===== config.mk =====
export PLATFORM = asap7
export DESIGN_NAME = key_repeat
export DESIGN_NICKNAME = d
export VERILOG_FILES = /design/src/rtl/key_repeat_pkg.sv /design/src/rtl/key_debounce.sv /design/src/rtl/key_repeat.sv
export SDC_FILE = /design/constraint.sdc
export NUM_CORES = 1
export LEC_CHECK = 0
export BUFFER_PORTS_ARGS = -buffer_cell BUFx2_ASAP7_75t_R
export CELL_PAD_IN_SITES_DETAIL_PLACEMENT = 0
export CELL_PAD_IN_SITES_GLOBAL_PLACEMENT = 2
export CORE_MARGIN = 1.5
export CORE_UTILIZATION = 40
export CORNER = TC
export DETAILED_ROUTE_END_ITERATION = 8
export PLACE_DENSITY = 0.73
export SLEW_MARGIN = 40
export SYNTH_ARGS = -nofsm -noshare
export SYNTH_HDL_FRONTEND = slang
export SYNTH_HIERARCHICAL = 1
export SYNTH_MINIMUM_KEEP_SIZE = 0
export SYNTH_SLANG_ARGS = --single-unit

===== constraint.sdc =====
# times in ps, capacitances in fF
create_clock -name clk -period 1020 [get_ports clk]
set_clock_uncertainty 15 [all_clocks]
set_input_delay 51 -clock clk [delete_from_list [all_inputs] [get_ports clk]]
set_output_delay 51 -clock clk [all_outputs]
set_load 0.5 [all_outputs]

===== src/rtl/key_repeat_pkg.sv =====
// Shared types and default timing for the typematic key handler.
// Defaults assume a 50 MHz clock.
package key_repeat_pkg;

    typedef enum logic [1:0] {
        IDLE,
        DELAY,
        REPEAT,
        WAIT_REL
    } rep_state_e;

    localparam int unsigned CLK_HZ            = 50_000_000;
    localparam int unsigned DEF_DEBOUNCE_CYC  = CLK_HZ / 200;
    localparam int unsigned DEF_INIT_DELAY    = CLK_HZ / 10 * 3;
    localparam int unsigned DEF_REPEAT_PERIOD = CLK_HZ / 10;
    localparam int unsigned DEF_REPEAT_FAST   = CLK_HZ / 20;
    localparam int unsigned DEF_ACCEL_AFTER   = 8;

endpackage


===== src/rtl/key_debounce.sv =====
// One channel: synchroniser plus debounce counter.
// Ports: clk, RST (async low), key_raw in; held (stable level), rise (1-cycle, with held rise).
module key_debounce
    import key_repeat_pkg::*;
#(
    parameter int unsigned CNT_W        = 32,
    parameter int unsigned SYNC_STAGES  = 2,
    parameter int unsigned DEBOUNCE_CYC = DEF_DEBOUNCE_CYC
) (
    input  logic clk,
    input  logic RST,
    input  logic key_raw,
    output logic held,
    output logic rise
);

    localparam logic [CNT_W-1:0] DB_LAST = CNT_W'(DEBOUNCE_CYC - 1);

    logic [SYNC_STAGES-1:0] sync_q, sync_d;
    logic [CNT_W-1:0]       dcnt_q, dcnt_d;
    logic                   held_q, held_d;
    logic                   rise_q, rise_d;
    logic                   sync;

    assign sync = sync_q[SYNC_STAGES-1];

    always_comb begin
        sync_d = {sync_q[SYNC_STAGES-2:0], key_raw};
        held_d = held_q;
        dcnt_d = '0;
        rise_d = 1'b0;
        if (sync != held_q) begin
            if (dcnt_q == DB_LAST) begin
                held_d = sync;
                rise_d = sync;
            end else begin
                dcnt_d = dcnt_q + CNT_W'(1);
            end
        end
    end

    always_ff @(posedge clk or negedge RST) begin
        if (!RST) begin
            sync_q <= '0;
            dcnt_q <= '0;
            held_q <= 1'b0;
            rise_q <= 1'b0;
        end else begin
            sync_q <= sync_d;
            dcnt_q <= dcnt_d;
            held_q <= held_d;
            rise_q <= rise_d;
        end
    end

    assign held = held_q;
    assign rise = rise_q;

endmodule


===== src/rtl/key_repeat.sv =====
// Multi-channel typematic key handler: debounce, press pulse, then timed repeats.
// Ports: clk, RST (async low), en, key_push[N] in; out[N] pulses, held[N] levels. Macro KEY_REPEAT_ACCEL_EN.
module key_repeat
    import key_repeat_pkg::*;
#(
    parameter int unsigned N_KEYS        = 4,
    parameter int unsigned CNT_W         = 32,
    parameter int unsigned SYNC_STAGES   = 2,
    parameter int unsigned DEBOUNCE_CYC  = DEF_DEBOUNCE_CYC,
    parameter int unsigned INIT_DELAY    = DEF_INIT_DELAY,
    parameter int unsigned REPEAT_PERIOD = DEF_REPEAT_PERIOD,
    parameter int unsigned ACCEL_AFTER   = DEF_ACCEL_AFTER,
    parameter int unsigned REPEAT_FAST   = DEF_REPEAT_FAST
) (
    input  logic              clk,
    input  logic              RST,
    input  logic              en,
    input  logic [N_KEYS-1:0] key_push,
    output logic [N_KEYS-1:0] out,
    output logic [N_KEYS-1:0] held
);

    localparam longint unsigned CNT_MAX =
        (CNT_W >= 64) ? ~64'd0 : ((64'd1 << CNT_W) - 64'd1);

    if (SYNC_STAGES < 2 || DEBOUNCE_CYC < 1 || INIT_DELAY < 1 ||
        REPEAT_PERIOD < 1 || REPEAT_FAST < 1 ||
        DEBOUNCE_CYC > CNT_MAX || INIT_DELAY > CNT_MAX ||
        REPEAT_PERIOD > CNT_MAX || REPEAT_FAST > CNT_MAX ||
        ACCEL_AFTER > CNT_MAX) begin : g_bad_cfg
        $error("key_repeat: illegal parameter set");
    end

    localparam logic [CNT_W-1:0] INIT_LAST = CNT_W'(INIT_DELAY - 1);
    localparam logic [CNT_W-1:0] REP_LAST  = CNT_W'(REPEAT_PERIOD - 1);
`ifdef KEY_REPEAT_ACCEL_EN
    localparam logic [CNT_W-1:0] FAST_LAST = CNT_W'(REPEAT_FAST - 1);
    localparam int unsigned      PCNT_W    = $clog2(ACCEL_AFTER + 2);
    localparam logic [PCNT_W-1:0] PCNT_MAX = PCNT_W'(ACCEL_AFTER);
`endif

    logic [N_KEYS-1:0] rise;

    for (genvar g = 0; g < N_KEYS; g++) begin : g_ch
        rep_state_e       state_q, state_d;
        logic [CNT_W-1:0] rcnt_q, rcnt_d;
        logic [CNT_W-1:0] rep_last;
        logic             pulse_q, pulse_d;

        key_debounce #(
            .CNT_W       (CNT_W),
            .SYNC_STAGES (SYNC_STAGES),
            .DEBOUNCE_CYC(DEBOUNCE_CYC)
        ) u_db (
            .clk    (clk),
            .RST    (RST),
            .key_raw(key_push[g]),
            .held   (held[g]),
            .rise   (rise[g])
        );

`ifdef KEY_REPEAT_ACCEL_EN
        logic [PCNT_W-1:0] pcnt_q, pcnt_d;
        assign rep_last = (pcnt_q == PCNT_MAX) ? FAST_LAST : REP_LAST;
`else
        assign rep_last = REP_LAST;
`endif

        always_comb begin
            state_d = state_q;
            rcnt_d  = rcnt_q;
            pulse_d = 1'b0;
`ifdef KEY_REPEAT_ACCEL_EN
            pcnt_d  = pcnt_q;
`endif
            if (!en) begin
                // A key still down must be released before it can fire again.
                rcnt_d  = '0;
                state_d = held[g] ? WAIT_REL : IDLE;
            end else begin
                unique case (state_q)
                    IDLE: begin
                        if (rise[g]) begin
                            pulse_d = 1'b1;
                            rcnt_d  = '0;
                            state_d = DELAY;
`ifdef KEY_REPEAT_ACCEL_EN
                            pcnt_d  = '0;
`endif
                        end
                    end
                    DELAY: begin
                        if (!held[g]) begin
                            rcnt_d  = '0;
                            state_d = IDLE;
                        end else if (rcnt_q == INIT_LAST) begin
                            pulse_d = 1'b1;
                            rcnt_d  = '0;
                            state_d = REPEAT;
                        end else begin
                            rcnt_d = rcnt_q + CNT_W'(1);
                        end
                    end
                    REPEAT: begin
                        if (!held[g]) begin
                            rcnt_d  = '0;
                            state_d = IDLE;
                        end else if (rcnt_q == rep_last) begin
                            pulse_d = 1'b1;
                            rcnt_d  = '0;
`ifdef KEY_REPEAT_ACCEL_EN
                            if (pcnt_q != PCNT_MAX) begin
                                pcnt_d = pcnt_q + PCNT_W'(1);
                            end
`endif
                        end else begin
                            rcnt_d = rcnt_q + CNT_W'(1);
                        end
                    end
                    WAIT_REL: begin
                        if (!held[g]) begin
                            state_d = IDLE;
                        end
                    end
                    default: begin
                        rcnt_d  = '0;
                        state_d = IDLE;
                    end
                endcase
            end
        end

        always_ff @(posedge clk or negedge RST) begin
            if (!RST) begin
                state_q <= IDLE;
                rcnt_q  <= '0;
                pulse_q <= 1'b0;
`ifdef KEY_REPEAT_ACCEL_EN
                pcnt_q  <= '0;
`endif
            end else begin
                state_q <= state_d;
                rcnt_q  <= rcnt_d;
                pulse_q <= pulse_d;
`ifdef KEY_REPEAT_ACCEL_EN
                pcnt_q  <= pcnt_d;
`endif
            end
        end

        assign out[g] = pulse_q;
    end

endmodule


==> key figures, run 1 <==
Outcome
  • Outcome: finished clean

Place
  • GP Congestion: 0.544
  • Detailed Place HPWL: 2940 um
  • Port Buffers: 14

Timing
  • Final setup viols: 0
  • Final hold violations: 0
  • FMAX: 2270 MHz
  • Worst rel slew slack: 49.6%
  • Slew Viols, Final: 0
  • Final min period: around 440 ps
  • Slew @ Worst Pin: 161 ps
  • RSZ-0062 raised after global routing: false
  • Setup_tns: 0 ps
  • Tcrit/Tclk final: 43.3%

Synthesis
  • Cells after Synth: 1570
  • Yosys reg bits: 284
  • Synth Warn #: 36
  • Area contributors post-synth: DFFASRHQNx1, AND3x1, OAI21x1
  • Area leader, netlist: DFFASRHQNx1
  • Synthesized cell area: 230 sq um
  • Post-synth top flop: DFFASRHQNx1
  • Asr flop ratio synth: 100%
  • Synth unique cells: 40
  • Syn avg cell area: 0.147 sq um
  • Sequential-to-total area share from yosys stat: between 40% and 50%
  • Post-synth top area share: 46.8%

Routing
  • Total Routed Length: 4430 um
  • Via count: 15754
  • ANT nets after route: 0
  • DRC Markers: 0
  • Pre-antenna DRT Iters: 4
  • DR vias/cell: between 7 and 8
  • Initial drt markers: 471
  • Wire per inst: ~2.2 um

Critical path
  • Crit path DAT: 503 ps
  • CP required: between 1000 and 1500 ps
  • Critical-path cell list: OR3x1, OR2x2, OR3x1, AO221x1, AO21x1, OA211x2
  • CP Max Fanout: 21
  • FF-to-FF setup slack: 579 ps
  • CP bufs+invs: 0
  • Crit path launch type: flop
  • Max incr delay on CP: 76 ps
  • CP Capture Type: flop
  • CP max-delay cell: AO21x1
  • Crit path max-delay family: compound AO/OA/AOI/OAI gates
  • Setup CP Type: flop to flop
  • Cell mode on critical path: OR3x1

Global routing
  • First-pass GRT wire length: about 7100 um
  • Largest net degree at the start of global routing: around 130
  • GRT Total Usage: 7.10%
  • GR Overflow Total: 0
  • Vias in the first global route: 13969

Pwr
  • Flop pwr share: 39.0%
  • Switching Fraction: 31.1%
  • Worst VDD drop: roughly 1.2 mV
  • P_sw: roughly 0.00015 W
  • P per Cell Area: between 1500 and 2000 mW/mm^2
  • Clk pwr share: 54.4%
  • Internal Power: 0.000327 W
  • Comb power frac: roughly 6.5%
  • Leakage power: between 150 and 200 nW

Clock tree
  • CTS Buf Count: 18
  • Root buf cell: BUFx8
  • Clock latency on the worst-skew pair: slightly below 90 ps
  • CTS tree: built
  • Clock slew at reported path FFs: ~16 ps
  • TritonCTS Sinks: 284
  • Buffer depth of the longest clock path: 3
  • H-tree depth: 1

Min path
  • Hold WC Path Type: primary input to flop

Floorplan
  • Die Y: around 27 um
  • Die W: 27.0 um
  • IO Count: 15
  • Die ar.: a little over 700 sq um
  • Core Region: 568 sq um
  • Std cell rows: 88
  • Starting Density: 40.5%

Cells and area
  • Most frequent cells in the layout: DFFASRHQNx1, TIEHIx1, AND3x1
  • Util after Layout: 44.7%
  • Final Net Count: 1854
  • P&R area growth vs syn: 10.4%
  • Ant diodes: 0
  • Layout cell share with drive strength beyond 1: approximately 18%

Flow run
  • Max-cap viol count: 0
what timing repair did:
item	CTS	global route
setup endpoints to repair	0	0
setup buffers	0	0
hold endpoints to repair	112	3
hold buffers	21	1
worst min-delay path, delay by kind of cell:
kind	cells	cell delay, ps
buffers and inverters	2	42
AO/OA/AOI/OAI	2	30
registers in the layout, indices dropped and copies added, names as in the netlist:
signal            count
g_ch.rcnt_q         128
g_ch.u_db/dcnt_q    128
g_ch.state_q          8
g_ch.u_db/sync_q      8
g_ch.pulse_q          4
g_ch.u_db/held        4
g_ch.u_db/rise        4
cells in the mapped netlist, drive strengths merged (10+ instances only):
| master | n |
|---|---|
| DFFASRHQN | 284 |
| AND3 | 184 |
| INV | 124 |
| OR3 | 117 |
| NAND2 | 116 |
| OR4 | 100 |
| OAI21 | 88 |
| BUF | 66 |
| OR2 | 66 |
| AND4 | 58 |
| AND2 | 55 |
| OA211 | 48 |
| NOR2 | 40 |
| AO21 | 37 |
| AOI21 | 28 |
| XOR2 | 26 |
| OR5 | 25 |
| OA21 | 21 |
| AND5 | 16 |
| XNOR2 | 16 |
| NOR3 | 13 |
| AO221 | 10 |
| AOI211 | 10 |
metrics by stage:
| stage | instances | area, sq um | total power (W) | setup WS (ps) | hold WS [ps] |
|---|---|---|---|---|---|
| after floorplan | 1849 | 242 | 0.000210 | 648 | 14.8 |
| after global placement | 1975 | 243 | 0.000218 | 590 | 31.8 |
| after detailed placement | 1977 | 244 | 0.000218 | 589 | 32.0 |
| after CTS | 2030 | 252 | 0.000478 | 577 | 10.4 |
| after global routing | 2035 | 254 | 0.000492 | 565 | 3.42 |
| final | 2035 | 254 | 0.000475 | 579 | 7.17 |
logic make-up after synthesis:
kind of cell | Yosys count | share of synthesized area (%)
AND/OR/NAND/NOR | 790 | 32.3
AO/OA/AOI/OAI | 259 | 13.1
flip-flops | 284 | 46.8
other | 5 | 0.0951
buffers and inverters | 190 | 4.69
XOR/XNOR | 42 | 2.93
worst paths after layout:
| path | start | end | depth (start not counted) |
|---|---|---|---|
| max reg2reg | g_ch[2].rcnt_q[0] | g_ch[2].rcnt_q[16] | 6 |
| max in group asynchronous | RST | g_ch[2].u_db/dcnt_q[13] | 7 |
| min reg2reg | g_ch[3].u_db/sync_q[0] | g_ch[3].u_db/sync_q[1] | 1 |
| min | en | g_ch[0].state_q[0] | 4 |
| max | g_ch[2].rcnt_q[0] | g_ch[2].rcnt_q[16] | 6 |
| min in group asynchronous | RST | g_ch[0].u_db/sync_q[1] | 5 |
per-layer routing:
layer / wire length (um) / global-route usage (%)
M3: 2200 / 14.4
M2: 1960 / 18.2
M6: 0 / 0
M5: 67 / 0.916
M4: 200 / 1.05
M7: 0 / 0
power by group through the flow:
stage / Clock, W / Sequential (W) / Combinational, W
finish: 0.000259 / 0.000185 / 0.0000311
global route: 0.000273 / 0.000185 / 0.0000336
CTS: 0.000263 / 0.000186 / 0.0000296
detailed placement: 0 / 0.000190 / 0.0000279
global placement: 0 / 0.000190 / 0.0000275
floorplan: 0 / 0.000190 / 0.0000197
cell type report:
class	count	area, sq um
Sequential cell	284	108
Inverter	124	5.42
Timing Repair Buffer	44	4.75
Clock buffer	25	6.49
Fill cell	2891	315
Clock inverter	7	0.598
Tap cell	176	5.13
Multi-Input combinational cell	1091	111
Tie cell	284	12.4
(Power assumes the default switching activity.)
==> run 2, diff against run 1 <==
--- a/config.mk
+++ b/config.mk
@@ -5,6 +5,7 @@
 export SDC_FILE = /design/constraint.sdc
 export NUM_CORES = 1
 export LEC_CHECK = 0
+export ABC_AREA = 1
 export BUFFER_PORTS_ARGS = -buffer_cell BUFx2_ASAP7_75t_R
 export CELL_PAD_IN_SITES_DETAIL_PLACEMENT = 0
 export CELL_PAD_IN_SITES_GLOBAL_PLACEMENT = 2
@@ -12,7 +13,7 @@
 export CORE_UTILIZATION = 40
 export CORNER = TC
 export DETAILED_ROUTE_END_ITERATION = 8
-export PLACE_DENSITY = 0.73
+export PLACE_DENSITY = 0.75
 export SLEW_MARGIN = 40
 export SYNTH_ARGS = -nofsm -noshare
 export SYNTH_HDL_FRONTEND = slang
==> constraint.sdc (replaced) <==
# times in ps, capacitances in fF
create_clock -name clk -period 430 [get_ports clk]
set_clock_uncertainty 15 [all_clocks]
set_input_delay 21.5 -clock clk [delete_from_list [all_inputs] [get_ports clk]]
set_output_delay 21.5 -clock clk [all_outputs]
set_load 0.5 [all_outputs]
==> key figures, run 2 <==
Outcome
  • Outcome: finished clean

Timing
  • Worst rel slew slack: 50.6% (+0.92 points)
  • Final hold violations: 0 (unchanged)
  • Slew Viols, Final: 0 (unchanged)
  • Setup_tns: 0 ps (unchanged)
  • RSZ-0062 raised after global routing: false
  • Final min period: 371 ps (-70.4 ps)
  • Hold WS: 11.1 ps (+3.96 ps)
  • FMAX: 2700 MHz (+19%)
  • Slew @ Worst Pin: 158 ps (-2.96 ps)
  • Final setup viols: 0 (unchanged)
  • Tcrit/Tclk final: 86.3% (+43 points)
  • Post-route setup slack: 59.0 ps (-520 ps)

Floorplan
  • Die Y: 30.4 um (+13%)
  • Starting Density: 40.6% (+0.15 points)
  • Die W: 30.4 um (+13%)
  • Die ar.: 922 sq um (+27%)
  • IO Count: 15 (unchanged)
  • Core Region: 738 sq um (+30%)
  • Std cell rows: 100 (+14%)

Synthesis
  • Commonest cells post-synth: NOR2x1, NAND2x1, DFFASRHQNx1
  • Cells after Synth: 2312 (+47%)
  • Post-synth top area share: 35.9% (-11 points)
  • Post-synth top flop: DFFASRHQNx1
  • Sequential-to-total area share from yosys stat: 35.9% (-11 points)
  • Area contributors post-synth: DFFASRHQNx1, NOR2x1, NAND2x1
  • Area leader, netlist: DFFASRHQNx1
  • Most common cell in the netlist: NOR2x1
  • Asr flop ratio synth: 100% (unchanged)
  • Synthesized cell area: 300 sq um (+30%)
  • Yosys reg bits: 284 (unchanged)
  • Syn avg cell area: 0.130 sq um (-12%)
  • Synth Warn #: 36 (unchanged)
  • Synth unique cells: 34 (-15%)

Routing
  • DRC Markers: 0 (unchanged)
  • Wire per inst: 1.98 um (-9.2%)
  • M3 wire length: 2960 um (+35%)
  • Wire length on M4: 209 um (+4.5%)
  • ANT nets after route: 0 (unchanged)
  • Wl on M2: 2500 um (+27%)
  • Via count: 19007 (+21%)
  • DR vias/cell: 6.54 (-16%)
  • Total Routed Length: 5740 um (+30%)
  • Initial drt markers: 293 (-38%)
  • Pre-antenna DRT Iters: 4 (unchanged)

Critical path
  • CP required: 485 ps (-597 ps)
  • Cell mode on critical path: NOR2x1
  • Critical-path cell list: NOR2x1, NAND2x1, NOR2x1, NAND2x1, NOR2x1, AOI21x1, OAI21x1, BUFx6f, AOI21x1
  • CP max-delay cell: DFFASRHQNx1
  • CP Max Fanout: 13 (-38%)
  • Reg-to-Reg Start: g_ch[3].rcnt_q[0]
  • CP Capture Type: flop
  • Setup CP Type: flop to flop
  • Max incr delay on CP: 70 ps (-7 ps)
  • Reg2reg end: g_ch[3].rcnt_q[10]
  • FF-to-FF setup slack: 59 ps (-520 ps)
  • R2R depth: 9 (+3)
  • CP bufs+invs: 1 (+1)
  • Crit path max-delay family: simple AND/OR/NAND/NOR gates
  • Crit path launch type: flop
  • Crit path DAT: 426 ps (-77 ps)

Cells and area
  • Finished layout cell area: 330 sq um (+30%)
  • Final Net Count: 2648 (+43%)
  • Top flop regs: g_ch.rcnt_q: 128 flops, g_ch.u_db/dcnt_q: 128 flops
  • Layout cell share with drive strength beyond 1: 17.6% (-0.25 points)
  • Ant diodes: 0 (unchanged)
  • Most common cell after layout, fill and taps aside: NOR2x1
  • Most frequent cells in the layout: NOR2x1, NAND2x1, DFFASRHQNx1, TIEHIx1, INVx1
  • Util after Layout: 44.8% (+0.11 points)
  • P&R area growth vs syn: 10.2%
  • Fillcell total: 3955 (+37%)

Global routing
  • GR Overflow Total: 0 (unchanged)
  • GRT busiest layer: M2
  • Largest net degree at the start of global routing: 84 (-33%)
  • Vias in the first global route: 17961 (+29%)
  • GR Util M2: 18.5% (+0.33 points)
  • M3 GRT Util: 15.9% (+1.5 points)
  • M4 usage: 0.925% (-0.13 points)
  • First-pass GRT wire length: 9290 um (+31%)
  • GRT Total Usage: 7.46% (+0.36 points)

Pwr
  • Leakage power: 232 nW (+30%)
  • Worst VDD drop: 3.73 mV (+220%)
  • P per Cell Area: 3920 mW/mm^2 (+110%)

Clock tree
  • H-tree depth: 1 (unchanged)
  • TritonCTS Sinks: 284 (unchanged)
  • Clock slew at reported path FFs: 16 ps (about the same)
  • Postcts setup bufs: 0 (unchanged)
  • CTS tree: built
  • Root buf cell: BUFx8
  • Clock latency on the worst-skew pair: 92 ps (+3 ps)
  • Buffer depth of the longest clock path: 3 (unchanged)
  • CTS Buf Count: 20 (+2)

Min path
  • Hold Path End: g_ch[1].state_q[1]
  • Hold Path Depth: 5 (+1)
  • Hold Crit Start: en
  • Hold WC Path Type: primary input to flop

Place
  • Placed Area: 318 sq um (+31%)
  • Place WS: 58.5 ps (-530 ps)
  • Detailed Place HPWL: 4300 um (+46%)
  • GP Congestion: 0.564 (+3.8%)
  • Port Buffers: 14 (unchanged)

Flow run
  • Max-cap viol count: 0 (unchanged)
## run 2: layout make-up
type | instances | area (sq um) | share of cell area [%]
multi-input cells | 1706 | 175 | 53.0
flip-flops and latches | 284 | 108 | 32.6
tie cells | 284 | 12.4 | 3.76
inverters | 274 | 12.2 | 3.71
clock buffers | 33 | 8.28 | 2.51
well taps | 251 | 7.32 | 2.22
repair buffers | 71 | 6.97 | 2.11
clock inverters | 3 | 0.262 | 0.0795
## run 2: worst max-delay path by stage
stage | startpoint | end | slack (ps) | depth (start not counted)
final | g_ch[3].rcnt_q[0] | g_ch[3].rcnt_q[10] | 59 | 9
after global routing | g_ch[3].rcnt_q[0] | g_ch[3].rcnt_q[10] | 43 | 9
after CTS | g_ch[3].rcnt_q[0] | g_ch[3].rcnt_q[17] | 57 | 9
after detailed placement | g_ch[3].rcnt_q[0] | g_ch[3].rcnt_q[3] | 59 | 9
after global placement | g_ch[3].rcnt_q[0] | g_ch[3].rcnt_q[1] | 63 | 9
after floorplan | g_ch[0].state_q[1] | g_ch[0].rcnt_q[19] | 95 | 7
## run 2: timing repair
| action | CTS | global route |
|---|---|---|
| hold endpoints to repair | 240 | 0 |
| endpoints found under the setup margin | 0 | 0 |
| hold buffers | 32 | 0 |
## run 2: metal layers
metal / vias up / part of all wire, %
M7: - / 0
M6: 0 / 0
M5: 0 / 1.3
M4: 43 / 3.6
M3: 419 / 52
M2: 10942 / 43
M1: 7603 / -
## run 2: tightest hold or removal path, stage by stage
cell	delay (ps)
BUFx2	15
BUFx2	18
BUFx2	29
NAND2x1	30
OAI22x1	13
## run 2: kinds of logic (layout without fill, tap and decap cells)
family	Yosys count	count (layout)	synth area share (%)
flops	284	284	35.9
other cells	5	284	0.0730
xor+xnor	109	109	5.84
compound gates	345	345	12.6
simple gates	1252	1252	40.0
buf+inv	317	381	5.58
## run 2: metrics by stage
step	cells	total power, W
after floorplan	2591	0.000572
after global placement	2836	0.000599
after detailed placement	2836	0.000599
after CTS	2904	0.00131
after global routing	2906	0.00135
final	2906	0.00129
## run 2: where the power goes
group | switching, W | internal [W] | leakage, nW | total, W
clock | 0.000298 | 0.000401 | 13.0 | 0.000699
combinational | 0.000109 | 0.0000356 | 178 | 0.000145
sequential | 0.00000889 | 0.000441 | 40.4 | 0.000450
total | 0.000416 | 0.000878 | 232 | 0.00129
==> run 3, diff against run 2 <==
--- a/config.mk
+++ b/config.mk
@@ -14,6 +14,7 @@
 export CORNER = TC
 export DETAILED_ROUTE_END_ITERATION = 8
 export PLACE_DENSITY = 0.75
+export REMOVE_ABC_BUFFERS = 1
 export SLEW_MARGIN = 40
 export SYNTH_ARGS = -nofsm -noshare
 export SYNTH_HDL_FRONTEND = slang
==> key figures, run 3 (synthesized netlist as in run 2, its figures left out) <==
Place
  • Port Buffers: 14 (unchanged)
  • Detailed Place HPWL: 4320 um (+0.47%)
  • GP Congestion: 0.577 (+2.3%)

Clock tree
  • Clock latency on the worst-skew pair: 92 ps (about the same)
  • CTS tree: built
  • CTS Buf Count: 19 (-5.0%)
  • Postcts setup bufs: 0 (unchanged)
  • Buffer depth of the longest clock path: 3 (unchanged)
  • Clock slew at reported path FFs: 18 ps (+2 ps)
  • TritonCTS Sinks: 284 (unchanged)
  • Hold_buf cts: 30 (-6.3%)
  • H-tree depth: 1 (unchanged)
  • Root buf cell: BUFx8

Routing
  • Total Routed Length: 5760 um (+0.35%)
  • Wire length on M4: 245 um (+17%)
  • ANT nets after route: 0 (unchanged)
  • Pre-antenna DRT Iters: 4 (unchanged)
  • DRC Markers: 0 (unchanged)
  • DR vias/cell: 6.59 (+0.83%)
  • Wl on M2: 2580 um (+3.5%)
  • M3 wire length: 2870 um (-3.3%)
  • Via count: 19118 (+0.58%)
  • Initial drt markers: 378 (+29%)
  • Wire per inst: 1.99 um (+0.59%)

Timing
  • RSZ-0062 raised after global routing: false
  • Tcrit/Tclk final: 83.7% (-2.5 points)
  • Worst rel slew slack: 51.6% (+1.0 points)
  • Setup_tns: 0 ps (unchanged)
  • Final hold violations: 0 (unchanged)
  • Final min period: 360 ps (-10.9 ps)
  • Final setup viols: 0 (unchanged)
  • Slew Viols, Final: 0 (unchanged)
  • Slew @ Worst Pin: 155 ps (-3.33 ps)
  • FMAX: 2780 MHz (+3.0%)

Cells and area
  • Layout cell share with drive strength beyond 1: 17.3% (-0.22 points)
  • Most common cell after layout, fill and taps aside: NOR2x1
  • Most frequent cells in the layout: NOR2x1, NAND2x1, DFFASRHQNx1, TIEHIx1, INVx1
  • P&R area growth vs syn: 9.63%
  • Final Net Count: 2643 (-0.19%)
  • Top flop regs: g_ch.rcnt_q: 128 flops, g_ch.u_db/dcnt_q: 128 flops
  • Fillcell total: 3900 (-1.4%)
  • Ant diodes: 0 (unchanged)

Flow run
  • Max-cap viol count: 0 (unchanged)

Floorplan
  • Die Y: 30.4 um (unchanged)
  • IO Count: 15 (unchanged)
  • Std cell rows: 100 (unchanged)
  • Die ar.: 922 sq um (unchanged)
  • Die W: 30.4 um (unchanged)
  • Starting Density: 40.6% (unchanged)
  • Core Region: 738 sq um (unchanged)

Critical path
  • FF-to-FF setup slack: 70 ps (+11 ps)
  • Crit path launch type: flop
  • Critical-path cell list: NAND3x1, NOR2x1, NOR2x1, AND3x1, NAND2x1, XOR2x2, AOI21x1
  • Crit path DAT: 411 ps (-15 ps)
  • CP Capture Type: flop
  • Cell mode on critical path: NOR2x1
  • CP max-delay cell: DFFASRHQNx1
  • Setup CP Type: flop to flop
  • R2R depth: 7 (-2)
  • CP required: 481 ps (-4 ps)
  • CP Max Fanout: 10 (-3)
  • Max incr delay on CP: 85 ps (+15 ps)

Global routing
  • GR Overflow Total: 0 (unchanged)
  • Vias in the first global route: 18103 (+0.79%)
  • Largest net degree at the start of global routing: 85 (+1.2%)
  • First-pass GRT wire length: 9350 um (+0.56%)
  • GRT Total Usage: 7.52% (+0.065 points)

Pwr
  • Comb power frac: 11.5% (+0.3 points)
  • Switching Fraction: 33.0% (+0.80 points)
  • Worst VDD drop: 3.18 mV (-15%)
  • P_sw: 0.000410 W (-1.5%)
  • Flop pwr share: 36.2% (+1.4 points)
  • Internal Power: 0.000833 W (-5.0%)
  • Leakage power: 229 nW (-1.2%)
  • Final Power: 0.00124 W (-3.9%)
  • Clk pwr share: 52.3% (-1.7 points)
  • P per Cell Area: 3780 mW/mm^2 (-3.4%)

Outcome
  • Outcome: finished clean

Min path
  • Hold WC Path Type: primary input to asynchronous set/reset pin
run 3: cell types whose count changed in the layout (fill, tap and decap cells not counted), moves of 2 or more:
cell | before | now
BUFx16f | 18 | 16
BUFx6f | 5 | 3
BUFx8 | 12 | 9
BUFx3 | 16 | 18
BUFx2 | 46 | 44
run 3: metrics by stage:
stage                     worst slack (ps)  hold WS [ps]  cells  util, %  area [sq um]
after floorplan                       28.4         -14.7   2548        -           307
after global placement                68.8          11.9   2835     43.1           318
after detailed placement              61.1          12.0   2835     43.1           318
after CTS                             72.6         0.153   2898     44.5           328
after global routing                  55.0          1.38   2899     44.5           329
final                                 69.9         0.584   2899     44.5           329
run 3: final timing paths:
kind,start,end
max,g_ch[1].state_q[0],g_ch[1].rcnt_q[13]
min,RST,g_ch[1].u_db/dcnt_q[0]
min reg2reg,g_ch[2].u_db/sync_q[0],g_ch[2].u_db/sync_q[1]
max in group asynchronous,RST,g_ch[3].u_db/dcnt_q[22]
max reg2reg,g_ch[1].state_q[0],g_ch[1].rcnt_q[13]
min in group clk,en,g_ch[0].state_q[1]
run 3: final cells by class:
type | count | area, sq um | share of cell area (%)
multi-input cells | 1706 | 175 | 53.3
flip-flops and latches | 284 | 108 | 32.8
tie cells | 284 | 12.4 | 3.78
inverters | 274 | 12.2 | 3.73
clock buffers | 29 | 7.32 | 2.23
well taps | 251 | 7.32 | 2.23
repair buffers | 67 | 6.07 | 1.85
clock inverters | 4 | 0.423 | 0.129
run 3: power groups by stage:
stage	sequential [W]	clock, W	combinational (W)
2_1_floorplan	0.000460	0	0.0000983
3_3_place_gp	0.000461	0	0.000136
3_5_place_dp	0.000461	0	0.000137
4_1_cts	0.000450	0.000668	0.000142
5_1_grt	0.000449	0.000692	0.000153
6_report	0.000450	0.000651	0.000143
run 3: layer usage:
metal	share of wire, %	track usage, %
M5	1.2	0.887
M3	50	15.6
M6	0	0
M7	0	0
M4	4.3	0.834
M2	45	19.2
run 3: critical path, delay by kind of cell, from the launching register on:
family / cells / cell delay (ps)
AOI/OAI and AO/OA: 1 / 12
and+or+nand+nor: 5 / 187
DFF: 1 / 85
xor gates and xnor gates: 1 / 32
